## config.mk

```make
export PLATFORM = ihp-sg13g2
export DESIGN_NAME = cg_result_writeback_flat
export DESIGN_NICKNAME = d
export VERILOG_FILES = /design/src/rtl/cg_wb_pkg.sv /design/src/rtl/cg_result_writeback_if.sv /design/src/rtl/wb_fifo.sv /design/src/rtl/cg_result_writeback.sv /design/src/flat_wrapper.sv
export SDC_FILE = /design/constraint.sdc
export NUM_CORES = 2
export LEC_CHECK = 0
export ABC_AREA = 1
export BUFFER_PORTS_ARGS = -buffer_cell sg13g2_buf_2
export CAP_MARGIN = 30
export CORE_MARGIN = 20
export CORE_UTILIZATION = 35
export DETAILED_ROUTE_END_ITERATION = 6
export PLACE_DENSITY = 0.61
export SYNTH_ARGS = -nofsm -noshare
export SYNTH_HDL_FRONTEND = slang
export SYNTH_SLANG_ARGS = --single-unit
```

## constraint.sdc

```tcl
create_clock -name clk -period 1.7 [get_ports clk]
set_input_delay 0.34 -clock clk [delete_from_list [all_inputs] [get_ports clk]]
set_output_delay 0.34 -clock clk [all_outputs]
set_load 0.02 [all_outputs]
```

## src/rtl/cg_wb_pkg.sv

```systemverilog
// cg_wb_pkg: shared target-vector encodings, controller states and chunk-count helper
package cg_wb_pkg;
    localparam logic [1:0] SEL_P       = 2'd0;
    localparam logic [1:0] SEL_R       = 2'd1;
    localparam logic [1:0] SEL_X       = 2'd2;
    localparam logic [1:0] SEL_ILLEGAL = 2'd3;

    typedef enum logic [1:0] {IDLE, RUN, DONE} state_t;

    function automatic int calc_chunks(input int clusters, input int eqs, input int units);
        return (clusters * eqs + units - 1) / units;
    endfunction
endpackage

```

## src/rtl/cg_result_writeback_if.sv

```systemverilog
// cg_result_writeback_if: result-chunk input stream plus P/R/X memory write port
interface cg_result_writeback_if #(
    parameter int DW = 512,
    parameter int AW = 20
);
    logic          in_valid;
    logic [1:0]    in_sel;
    logic [DW-1:0] in_data;
    logic          in_ready;
    logic          mem_ready;
    logic          mem_we_P;
    logic          mem_we_R;
    logic          mem_we_X;
    logic [AW-1:0] mem_write_address;
    logic [DW-1:0] mem_write_data;

    modport master (
        output in_valid, in_sel, in_data, mem_ready,
        input  in_ready, mem_we_P, mem_we_R, mem_we_X, mem_write_address, mem_write_data
    );
    modport slave (
        input  in_valid, in_sel, in_data, mem_ready,
        output in_ready, mem_we_P, mem_we_R, mem_we_X, mem_write_address, mem_write_data
    );
endinterface

```

## src/rtl/wb_fifo.sv

```systemverilog
// wb_fifo: synchronous FIFO with flush; head word is presented combinationally on rdata
module wb_fifo #(
    parameter int WIDTH = 2,
    parameter int DEPTH = 4
) (
    input  logic             clk,
    input  logic             reset,
    input  logic             flush,
    input  logic             push,
    input  logic             pop,
    input  logic [WIDTH-1:0] wdata,
    output logic [WIDTH-1:0] rdata,
    output logic             full,
    output logic             empty
);
    localparam int PW = $clog2(DEPTH);

    logic [WIDTH-1:0] mem_q [DEPTH];
    logic [PW-1:0]    wptr_q, rptr_q;
    logic [PW:0]      cnt_q;
    logic             do_push, do_pop;

    assign full    = cnt_q == (PW+1)'(DEPTH);
    assign empty   = cnt_q == '0;
    assign rdata   = mem_q[rptr_q];
    assign do_push = push & ~full;
    assign do_pop  = pop & ~empty;

    always_ff @(posedge clk) begin
        if (reset || flush) begin
            wptr_q <= '0;
            rptr_q <= '0;
            cnt_q  <= '0;
        end else begin
            if (do_push) begin
                mem_q[wptr_q] <= wdata;
                wptr_q        <= wptr_q + 1'b1;
            end
            if (do_pop)
                rptr_q <= rptr_q + 1'b1;
            cnt_q <= cnt_q + (PW+1)'(do_push) - (PW+1)'(do_pop);
        end
    end
endmodule

```

## src/rtl/cg_result_writeback.sv

```systemverilog
// cg_result_writeback: buffers ALU result chunks and writes them sequentially into the P/R/X memories
module cg_result_writeback
    import cg_wb_pkg::*;
#(
    parameter int number_of_clusters              = 40,
    parameter int number_of_equations_per_cluster = 19,
    parameter int element_width                   = 64,
    parameter int no_of_units                     = 8,
    parameter int memories_address_width          = 20,
    parameter int fifo_depth                      = 4
) (
    input  logic                  clk,
    input  logic                  reset,
    input  logic                  iteration_start,
    cg_result_writeback_if.slave  bus,
    output logic                  vector_done_P,
    output logic                  vector_done_R,
    output logic                  vector_done_X,
    output logic                  iteration_done,
    output logic                  err_illegal_sel,
    output logic                  err_overrun
);
    localparam int DW = no_of_units * element_width;
    localparam int AW = memories_address_width;
    localparam logic [AW-1:0] LAST =
        AW'(calc_chunks(number_of_clusters, number_of_equations_per_cluster, no_of_units) - 1);

    state_t              state_q, state_d;
    logic [2:0][AW-1:0]  cnt_q, cnt_d;
    logic [2:0]          done_q, done_d, vdone_q, vdone_d, we;
    logic                slot_v_q, slot_v_d;
    logic [1:0]          slot_sel_q, slot_sel_d, head_sel;
    logic [DW-1:0]       slot_data_q, slot_data_d;
    logic                ill_q, ill_d, ovr_q, ovr_d;
    logic                accept, push, pop, retire, last, full, empty;
    logic [DW+1:0]       head;

    assign bus.in_ready = (state_q == RUN) & ~full & ~iteration_start;
    assign accept       = bus.in_valid & bus.in_ready;
    assign push         = accept & (bus.in_sel != SEL_ILLEGAL);
    assign retire       = slot_v_q & bus.mem_ready & ~iteration_start;
    assign pop          = ~empty & (~slot_v_q | retire) & ~iteration_start;
    assign head_sel     = head[DW+1:DW];
    assign last         = cnt_q[slot_sel_q] == LAST;

    wb_fifo #(.WIDTH(DW + 2), .DEPTH(fifo_depth)) u_fifo (
        .clk   (clk),
        .reset (reset),
        .flush (iteration_start),
        .push  (push),
        .pop   (pop),
        .wdata ({bus.in_sel, bus.in_data}),
        .rdata (head),
        .full  (full),
        .empty (empty)
    );

    always_comb begin
        state_d     = state_q;
        cnt_d       = cnt_q;
        done_d      = done_q;
        vdone_d     = '0;
        slot_v_d    = slot_v_q;
        slot_sel_d  = slot_sel_q;
        slot_data_d = slot_data_q;
        ill_d       = ill_q | (accept & (bus.in_sel == SEL_ILLEGAL));
        ovr_d       = ovr_q;
        if (retire) begin
            cnt_d[slot_sel_q]   = last ? '0 : cnt_q[slot_sel_q] + 1'b1;
            done_d[slot_sel_q]  = done_q[slot_sel_q] | last;
            vdone_d[slot_sel_q] = last;
            slot_v_d            = 1'b0;
        end
        // done_d, not done_q: a chunk loaded alongside its vector's final write is already an overrun
        if (pop) begin
            slot_v_d    = ~done_d[head_sel];
            slot_sel_d  = head_sel;
            slot_data_d = head[DW-1:0];
            ovr_d       = ovr_q | done_d[head_sel];
        end
        if (state_q == RUN && &done_d)
            state_d = DONE;
        else if (state_q == DONE)
            state_d = IDLE;
        if (iteration_start) begin
            state_d  = RUN;
            cnt_d    = '0;
            done_d   = '0;
            vdone_d  = '0;
            slot_v_d = 1'b0;
        end
    end

    always_ff @(posedge clk) begin
        if (reset) begin
            state_q     <= IDLE;
            cnt_q       <= '0;
            done_q      <= '0;
            vdone_q     <= '0;
            slot_v_q    <= 1'b0;
            slot_sel_q  <= SEL_P;
            slot_data_q <= '0;
            ill_q       <= 1'b0;
            ovr_q       <= 1'b0;
        end else begin
            state_q     <= state_d;
            cnt_q       <= cnt_d;
            done_q      <= done_d;
            vdone_q     <= vdone_d;
            slot_v_q    <= slot_v_d;
            slot_sel_q  <= slot_sel_d;
            slot_data_q <= slot_data_d;
            ill_q       <= ill_d;
            ovr_q       <= ovr_d;
        end
    end

    assign we                    = {3{slot_v_q & ~iteration_start}} & (3'b001 << slot_sel_q);
    assign bus.mem_we_P          = we[0];
    assign bus.mem_we_R          = we[1];
    assign bus.mem_we_X          = we[2];
    assign bus.mem_write_address = slot_v_q ? cnt_q[slot_sel_q] : '0;
    assign bus.mem_write_data    = slot_data_q;
    assign vector_done_P         = vdone_q[0];
    assign vector_done_R         = vdone_q[1];
    assign vector_done_X         = vdone_q[2];
    assign iteration_done        = state_q == DONE;
    assign err_illegal_sel       = ill_q;
    assign err_overrun           = ovr_q;
endmodule

```

## src/flat_wrapper.sv

```systemverilog
// flat-port wrapper written by rule: the top's interface ports become plain ports
module cg_result_writeback_flat import cg_wb_pkg::*;
#(
    parameter int number_of_clusters              = 40,
    parameter int number_of_equations_per_cluster = 19,
    parameter int element_width                   = 64,
    parameter int no_of_units                     = 8,
    parameter int memories_address_width          = 20,
    parameter int fifo_depth                      = 4
)
  (clk, reset, iteration_start, vector_done_P, vector_done_R, vector_done_X, iteration_done, err_illegal_sel, err_overrun, bus_in_valid, bus_in_sel, bus_in_data, bus_mem_ready, bus_in_ready, bus_mem_we_P, bus_mem_we_R, bus_mem_we_X, bus_mem_write_address, bus_mem_write_data);
  cg_result_writeback_if #(.DW((512)), .AW((20))) bus_i ();
  input  logic clk;
  input  logic reset;
  input  logic iteration_start;
  output logic vector_done_P;
  output logic vector_done_R;
  output logic vector_done_X;
  output logic iteration_done;
  output logic err_illegal_sel;
  output logic err_overrun;
  input wire logic [$bits(bus_i.in_valid)-1:0] bus_in_valid;
  input wire logic [$bits(bus_i.in_sel)-1:0] bus_in_sel;
  input wire logic [$bits(bus_i.in_data)-1:0] bus_in_data;
  input wire logic [$bits(bus_i.mem_ready)-1:0] bus_mem_ready;
  output wire logic [$bits(bus_i.in_ready)-1:0] bus_in_ready;
  output wire logic [$bits(bus_i.mem_we_P)-1:0] bus_mem_we_P;
  output wire logic [$bits(bus_i.mem_we_R)-1:0] bus_mem_we_R;
  output wire logic [$bits(bus_i.mem_we_X)-1:0] bus_mem_we_X;
  output wire logic [$bits(bus_i.mem_write_address)-1:0] bus_mem_write_address;
  output wire logic [$bits(bus_i.mem_write_data)-1:0] bus_mem_write_data;
  assign bus_i.in_valid = bus_in_valid;
  assign bus_i.in_sel = bus_in_sel;
  assign bus_i.in_data = bus_in_data;
  assign bus_i.mem_ready = bus_mem_ready;
  assign bus_in_ready = bus_i.in_ready;
  assign bus_mem_we_P = bus_i.mem_we_P;
  assign bus_mem_we_R = bus_i.mem_we_R;
  assign bus_mem_we_X = bus_i.mem_we_X;
  assign bus_mem_write_address = bus_i.mem_write_address;
  assign bus_mem_write_data = bus_i.mem_write_data;
  cg_result_writeback #(.number_of_clusters(number_of_clusters), .number_of_equations_per_cluster(number_of_equations_per_cluster), .element_width(element_width), .no_of_units(no_of_units), .memories_address_width(memories_address_width), .fifo_depth(fifo_depth)) u_core (.clk(clk), .reset(reset), .iteration_start(iteration_start), .bus(bus_i), .vector_done_P(vector_done_P), .vector_done_R(vector_done_R), .vector_done_X(vector_done_X), .iteration_done(iteration_done), .err_illegal_sel(err_illegal_sel), .err_overrun(err_overrun));
endmodule
```

# Word level (Yosys, flattened, before mapping)
# Memories as Yosys holds them, arrays and structs flattened. A register that Yosys moved wholly into a read port is not among the register bits.
# Index checks and enable logic that the tools add are counted.
# Widths: inputs -> output; s select.
[classes] addsub=5 muxes=25 div_mod_pow=0 multipliers=0 reduce_logical=10 bitwise_logic=24 magnitude_cmp=3 shifts=1 n_eq_ne=6
[ops] op="$mux 20" n=4
[ops] op="$bwmux 60" n=1
[ops] op="$bmux 20 s2" n=1
[ops] op="$demux 20 s2" n=1
[ops] op="$add 20x1->20 const B" n=1
[ops] op="$eq 20x7->1 const B" n=1
[ops] op="$and 1x1->1" n=12
[ops] op="$mux 1" n=9
[ops] op="$mux 2" n=4
[ops] op="$and 3x3->3" n=2
[ops] op="$lt 2x3->1 const B" n=2
[ops] op="$not 1->1" n=6
[ops] op="$add 2x1->2 const B" n=2
[ops] op="$bmux 1 s2" n=2
[ops] op="$eq 2x2->1 const B" n=2
[ops] op="$or 1x1->1" n=4
[ops] op="$reduce_bool 2->1" n=2
[ops] op="$add 3x1->3" n=1
[ops] op="$bwmux 3" n=1
[ops] op="$eq 3x3->1 const B" n=1
[ops] op="$logic_not 3->1" n=1
[ops] op="$mux 3" n=1
[ops] op="$reduce_and 3->1" n=1
[ops] op="$reduce_bool 3->1" n=1
[ops] op="10 further kinds" n=11
[totals] rom_bits=0 out_inout_bits=542 input_bits=519 mem_bits_rw=2056 regBits=592 latchBits=0 word_cells=90 n_memories=1
[memory_table] memory="u_core.u_fifo.mem_q" words=4 word_bits=514 rd=1 rd_ports_with_merged_regs=1 write_ports=1 line_no="wb_fifo.sv:18" source="logic [WIDTH-1:0] mem_q [DEPTH];"

# Depth between registers and ports, before layout
[depth] depth_word=10 depth_mapped=21

# Modules after synthesis
# From an unflattened synthesis, not the netlist that was laid out.
[unflattened] cells_unflattened=12858 area_unflattened_um2=221475.2
[by_module_without_submodules] module="wb_fifo" seq_area_each_um2=101161.9 area_each_um2=175852.2 n_inst=1 cells_per_inst=10159
[by_module_without_submodules] module="cg_result_writeback" seq_area_each_um2=28658.4 area_each_um2=45623.1 n_inst=1 cells_per_inst=2699

# Least setup slack after synthesis
# No wires, ideal clock.
[synth_timing] kind="reg-to-reg" startpoint="reg u_core.slot_sel_q[1]" endpoint="reg u_core.cnt_q[18] (netlist bit)" arrival_ns=1.768 path_stages_with_launch=20 n_path_buf=6 setup_ns=0.129 setup_slack_ns=-0.198 cell_sequence="dfrbpq_1 buf_16 nor2_2 buf_8 nand2_2 nand3_1 buf_8 nand2_2 nor2_2 nand4_1 buf_4 nor3_2 nand3_1 buf_4 nor3_2 nand3_1 buf_4 nor3_2 xnor2_1 a21oi_2"
[synth_between] elab_chain_len=5 elab_cells_between_ends=11 cone_classes="1 x add/sub; 2 x order compare; 1 x eq/ne; 6 x mux; 1 x reduce/logical"
[synth_rtl] item="from (decl)" line_no="cg_result_writeback.sv:32" source="logic [1:0] slot_sel_q, slot_sel_d, head_sel;"
[synth_rtl] item="from (signal assigned)" line_no="cg_result_writeback.sv:111" source="slot_sel_q <= slot_sel_d;"
[synth_rtl] item="$bmux 20 s2, or another cell as far along" line_no="cg_result_writeback.sv:44, cg_result_writeback.sv:69"
[synth_rtl] item="$mux 20 (not written as such) or $logic_and 1x1->1 (tied branches)" line_no="cg_result_writeback.sv:44, cg_result_writeback.sv:69"
[synth_rtl] item="$add 20x1->20, or another cell as far along" line_no="cg_result_writeback.sv:69" source="cnt_d[slot_sel_q] = last ? '0 : cnt_q[slot_sel_q] + 1'b1;"
[synth_rtl] item="$mux 20 or $demux 20 s2 (tied branches)" line_no="cg_result_writeback.sv:69"
[synth_rtl] item="$bwmux 60 (*)" line_no="cg_result_writeback.sv:69"
[synth_rtl] item="to (signal assigned)" line_no="cg_result_writeback.sv:107" source="cnt_q <= cnt_d;"
[synth_rtl] item="to (decl)" line_no="cg_result_writeback.sv:29" source="logic [2:0][AW-1:0] cnt_q, cnt_d;"
# Mark *: on every way between the ends. The rest lies on a longest branch, timed or not. The select of a mux whose other input is x is not followed.
# A chain may end at the register's enable or synchronous reset.

# Worst setup path after layout
[layout_timing] startpoint="reg u_core.slot_sel_q[1]" endpoint="reg u_core.cnt_q[38] (netlist bit)"
# Same word-level chain as after synthesis.

==> reports/metrics.cfg <==
[yosys]
syn_inst=13380
yosysWarningCount=1
syn_area_um2=217500
yosysSeqAreaShare_pct=59.70
syn-mean-instance-area_um2=16.25
synth.ff_latch_count=2650
synth.distinct_cells=31

[outcome]
failed_checks=fanout limit, setup timing
status=finished with violations

[worst_setup_path]
worstRegToRegCells=18
crit_arrival_ns=2.46
timing_worst_setup_path_type=flip-flop to flip-flop
slowest_delay_ns=0.23
crit_required_ns=2.08
path_cells=nor2_2 > buf_2 > buf_8 > nand2_2 > nand3_1 > nand2_2 > nor2_2 > nand4_1 > buf_2 > nor3_2 > nand3_1 > nor3_2 > nand3_1 > buf_2 > nor3_2 > xnor2_1 > buf_2 > a21oi_2
cp_slowest_cell=dfrbpq_2
crit_top_cell=buf_2
setup.worst_path.start_class=flip-flop
crit_path_end_kind=flip-flop
critPathMaxFanout=4

[clock_tree]
ctsHtreeMaxLevel=6
clockRootBuffer=buf_16
clk_latency_ns=0.52
cts.clk_slew.worst_paths_ns=0.03
cts_buffers=401
clkSinkCount=2650
cts_buffer_depth=4
cts_tree=done

[global_routing]
overflow=0
grt_max_degree=17
gr-usage-all-layers_pct=9.530
antenna_found_initial=8
grt_pass1_vias=105600
grt_pass1_wl_mm=781.5

[pwr]
power_leakage_nw=21960
irDropWorstVdd_mv=48.05
power_mw=157.9
pwr_density_cell_nw_per_um2=525.2

[run]
maxCapViolations=0

[placement]
gp_congestion=0.5865
port_buffers=1060
place_area_um2=259500
dp.cells=18220
dp_hpwl_mm=413.3

[sta]
setup_viol=1548
max_freq_mhz=480.3
relSlewSlack_pct=86.78
hold_viol=0
tns_ns=-72.59
maxSlewViolCount=0
fin_ws_ns=-0.3822
period_share_pct=122.5
fin_skew_ns=0.02509
drv_fanout=5
period_needed_ns=2.082
rsz0062_at_grt=yes
worst_pin_slew_ns=0.3316

[route]
wl_per_cell_um=27.60
via_per_inst=5.410
ant_nets=0
vias=104700
drt-initial-drc-count=5140
drc=0
drtPass1Iterations=5
wl_mm=534.1

[min_path]
whs_path_depth=3
hold_path.class=input pin to flip-flop

[floorplanning]
dieArea_um2=686000
tap_cells=0
core-area_um2=616300
fp.dieW_um=828.2
die_height_um=828.2
io_pins=1061
start_util_pct=35.28
rows=207

[cells_and_area]
drive_gt1_share_pct=15.61
layout.cells.non_filler=19350
final_nets=19820
area_delta_synth_final_pct=38.28
fin_area_um2=300700

[worst paths after layout]
check                                              from                                    endpoint  slack, ns
max                   u_core.slot_sel_q[1]$_SDFFE_PP0P_               u_core.cnt_q[38]$_SDFFE_PP0P_      -0.38
min                                    bus_in_data[470]       u_core.u_fifo.mem_q[3][470]$_DFFE_PP_       0.20
max reg2reg           u_core.slot_sel_q[1]$_SDFFE_PP0P_               u_core.cnt_q[38]$_SDFFE_PP0P_      -0.38
min reg2reg  u_core.bus.mem_write_data[29]$_SDFFE_PP0P_  u_core.bus.mem_write_data[29]$_SDFFE_PP0P_       0.28
[metrics by stage]
step	setup WS, ns	hold slack [ns]	util [%]
6_report	-0.3822	0.1967	48.79
5_1_grt	-0.5260	0.002507	48.79
4_1_cts	-0.3957	0.0001796	48.01
3_5_place_dp	-0.5476	0.2766	42.11
2_1_floorplan	-0.1894	0.2675	-
3_3_place_gp	-0.4926	0.2742	42.08
[cells in the final DEF (no fill, tap or decap), types with 516 or more instances in the layout]
cell	instances
dlygate4sd3_1	516
nor2_1	540
buf_16	736
o21ai_1	4180
buf_2	1573
inv_1	1576
dfrbpq_1	2647
buf_1	1014
a21oi_1	1089
nand2_1	2039
tiehi	2650
[metal layers]
layer	routed length (um)	share of wire (%)	GRT usage (%)
Metal4	12330	2.3	0.1275
Metal3	238300	45	15.72
Metal2	283400	53	22.88
Metal5	91	0.017	0
[critical path, delay by kind of cell, from the launching register on]
family | cells | cell delay (ns)
XOR/XNOR | 1 | 0.11
flip-flops | 1 | 0.23
AO/OA/AOI/OAI | 1 | 0.06
AND/OR/NAND/NOR | 11 | 1.04
buffers and inverters | 5 | 0.53
[sequential cells by signal, indices dropped and copies added, names as in the netlist, named ones only]
signal and count:
u_core.cnt_q 60, u_core.u_fifo.wptr_q 2, u_core.state_q 2, u_core.slot_v_q 1, u_core.u_fifo.mem_q 2056, u_core.err_illegal_sel 1, u_core.vdone_q 3, u_core.bus.mem_write_data 512
u_core.done_q 3, u_core.u_fifo.cnt_q 3, u_core.err_overrun 1, u_core.slot_sel_q 2, u_core.u_fifo.rptr_q 2
[repair_timing]
item	4_1_cts	5_1_grt
pin swaps	38	52
setup endpoints to repair	2379	2595
endpoints found under the hold margin	2027	6
resized for setup	608	432
cloned	0	0
hold buffers	514	2
setup buffers	108	70
[Yosys cell counts]
master / n / area share, %
buf_2: 212 / 0.88
xnor2_1: 11 / 0.073
tiehi: 1 / 0.0033
nand2_1: 2118 / 7.1
nor3_1: 9 / 0.038
nor2_2: 7 / 0.035
buf_4: 284 / 1.9
a22oi_1: 2 / 0.010
nor2_1: 557 / 1.9
nand2b_1: 1 / 0.0042
nand3b_1: 1 / 0.0058
inv_8: 1 / 0.0083
nor4_1: 3 / 0.015
nor3_2: 6 / 0.045
nand4_1: 8 / 0.040
a21oi_1: 1099 / 4.6
a21oi_2: 4 / 0.027
nor2b_1: 13 / 0.054
and2_1: 3 / 0.013
inv_2: 2 / 0.0067
dfrbpq_1: 2650 / 60
buf_16: 2 / 0.042
xor2_1: 2 / 0.013
o21ai_1: 4180 / 17
nand2_2: 5 / 0.025
a221oi_1: 4 / 0.027
buf_1: 579 / 1.9
inv_1: 1585 / 4.0
and3_1: 8 / 0.047
buf_8: 4 / 0.043
nand3_1: 23 / 0.096
[power by group]
part | internal [mW] | switching (mW) | total (mW)
Combinational | 3.81 | 5.82 | 9.63
Sequential | 88.6 | 1.04 | 89.7
Clock | 38.7 | 19.9 | 58.6
Total | 131 | 26.7 | 158
[kinds of logic (layout without fill, tap and decap cells)]
logic type	Yosys count	in the layout	synth area share, %
and+or+nand+nor	2762	2762	9.345
AOI/OAI and AO/OA	5289	5289	22.09
DFF	2650	2650	59.70
xor gates and xnor gates	13	13	0.08677
buffers and inverters	2669	5984	8.780
other	1	2653	0.003337
[area by class of cell]
class                           count  area (um^2)
Sequential cell                  2650       129800
Antenna cell                        3        16.33
Multi-Input combinational cell   8064        68970
Fill cell                       34560       315600
Inverter                         1588         8695
Clock buffer                      454        20590
Tie cell                         2650        19230
Timing Repair Buffer             3942        53360
Power figures use the tool's default switching activity.
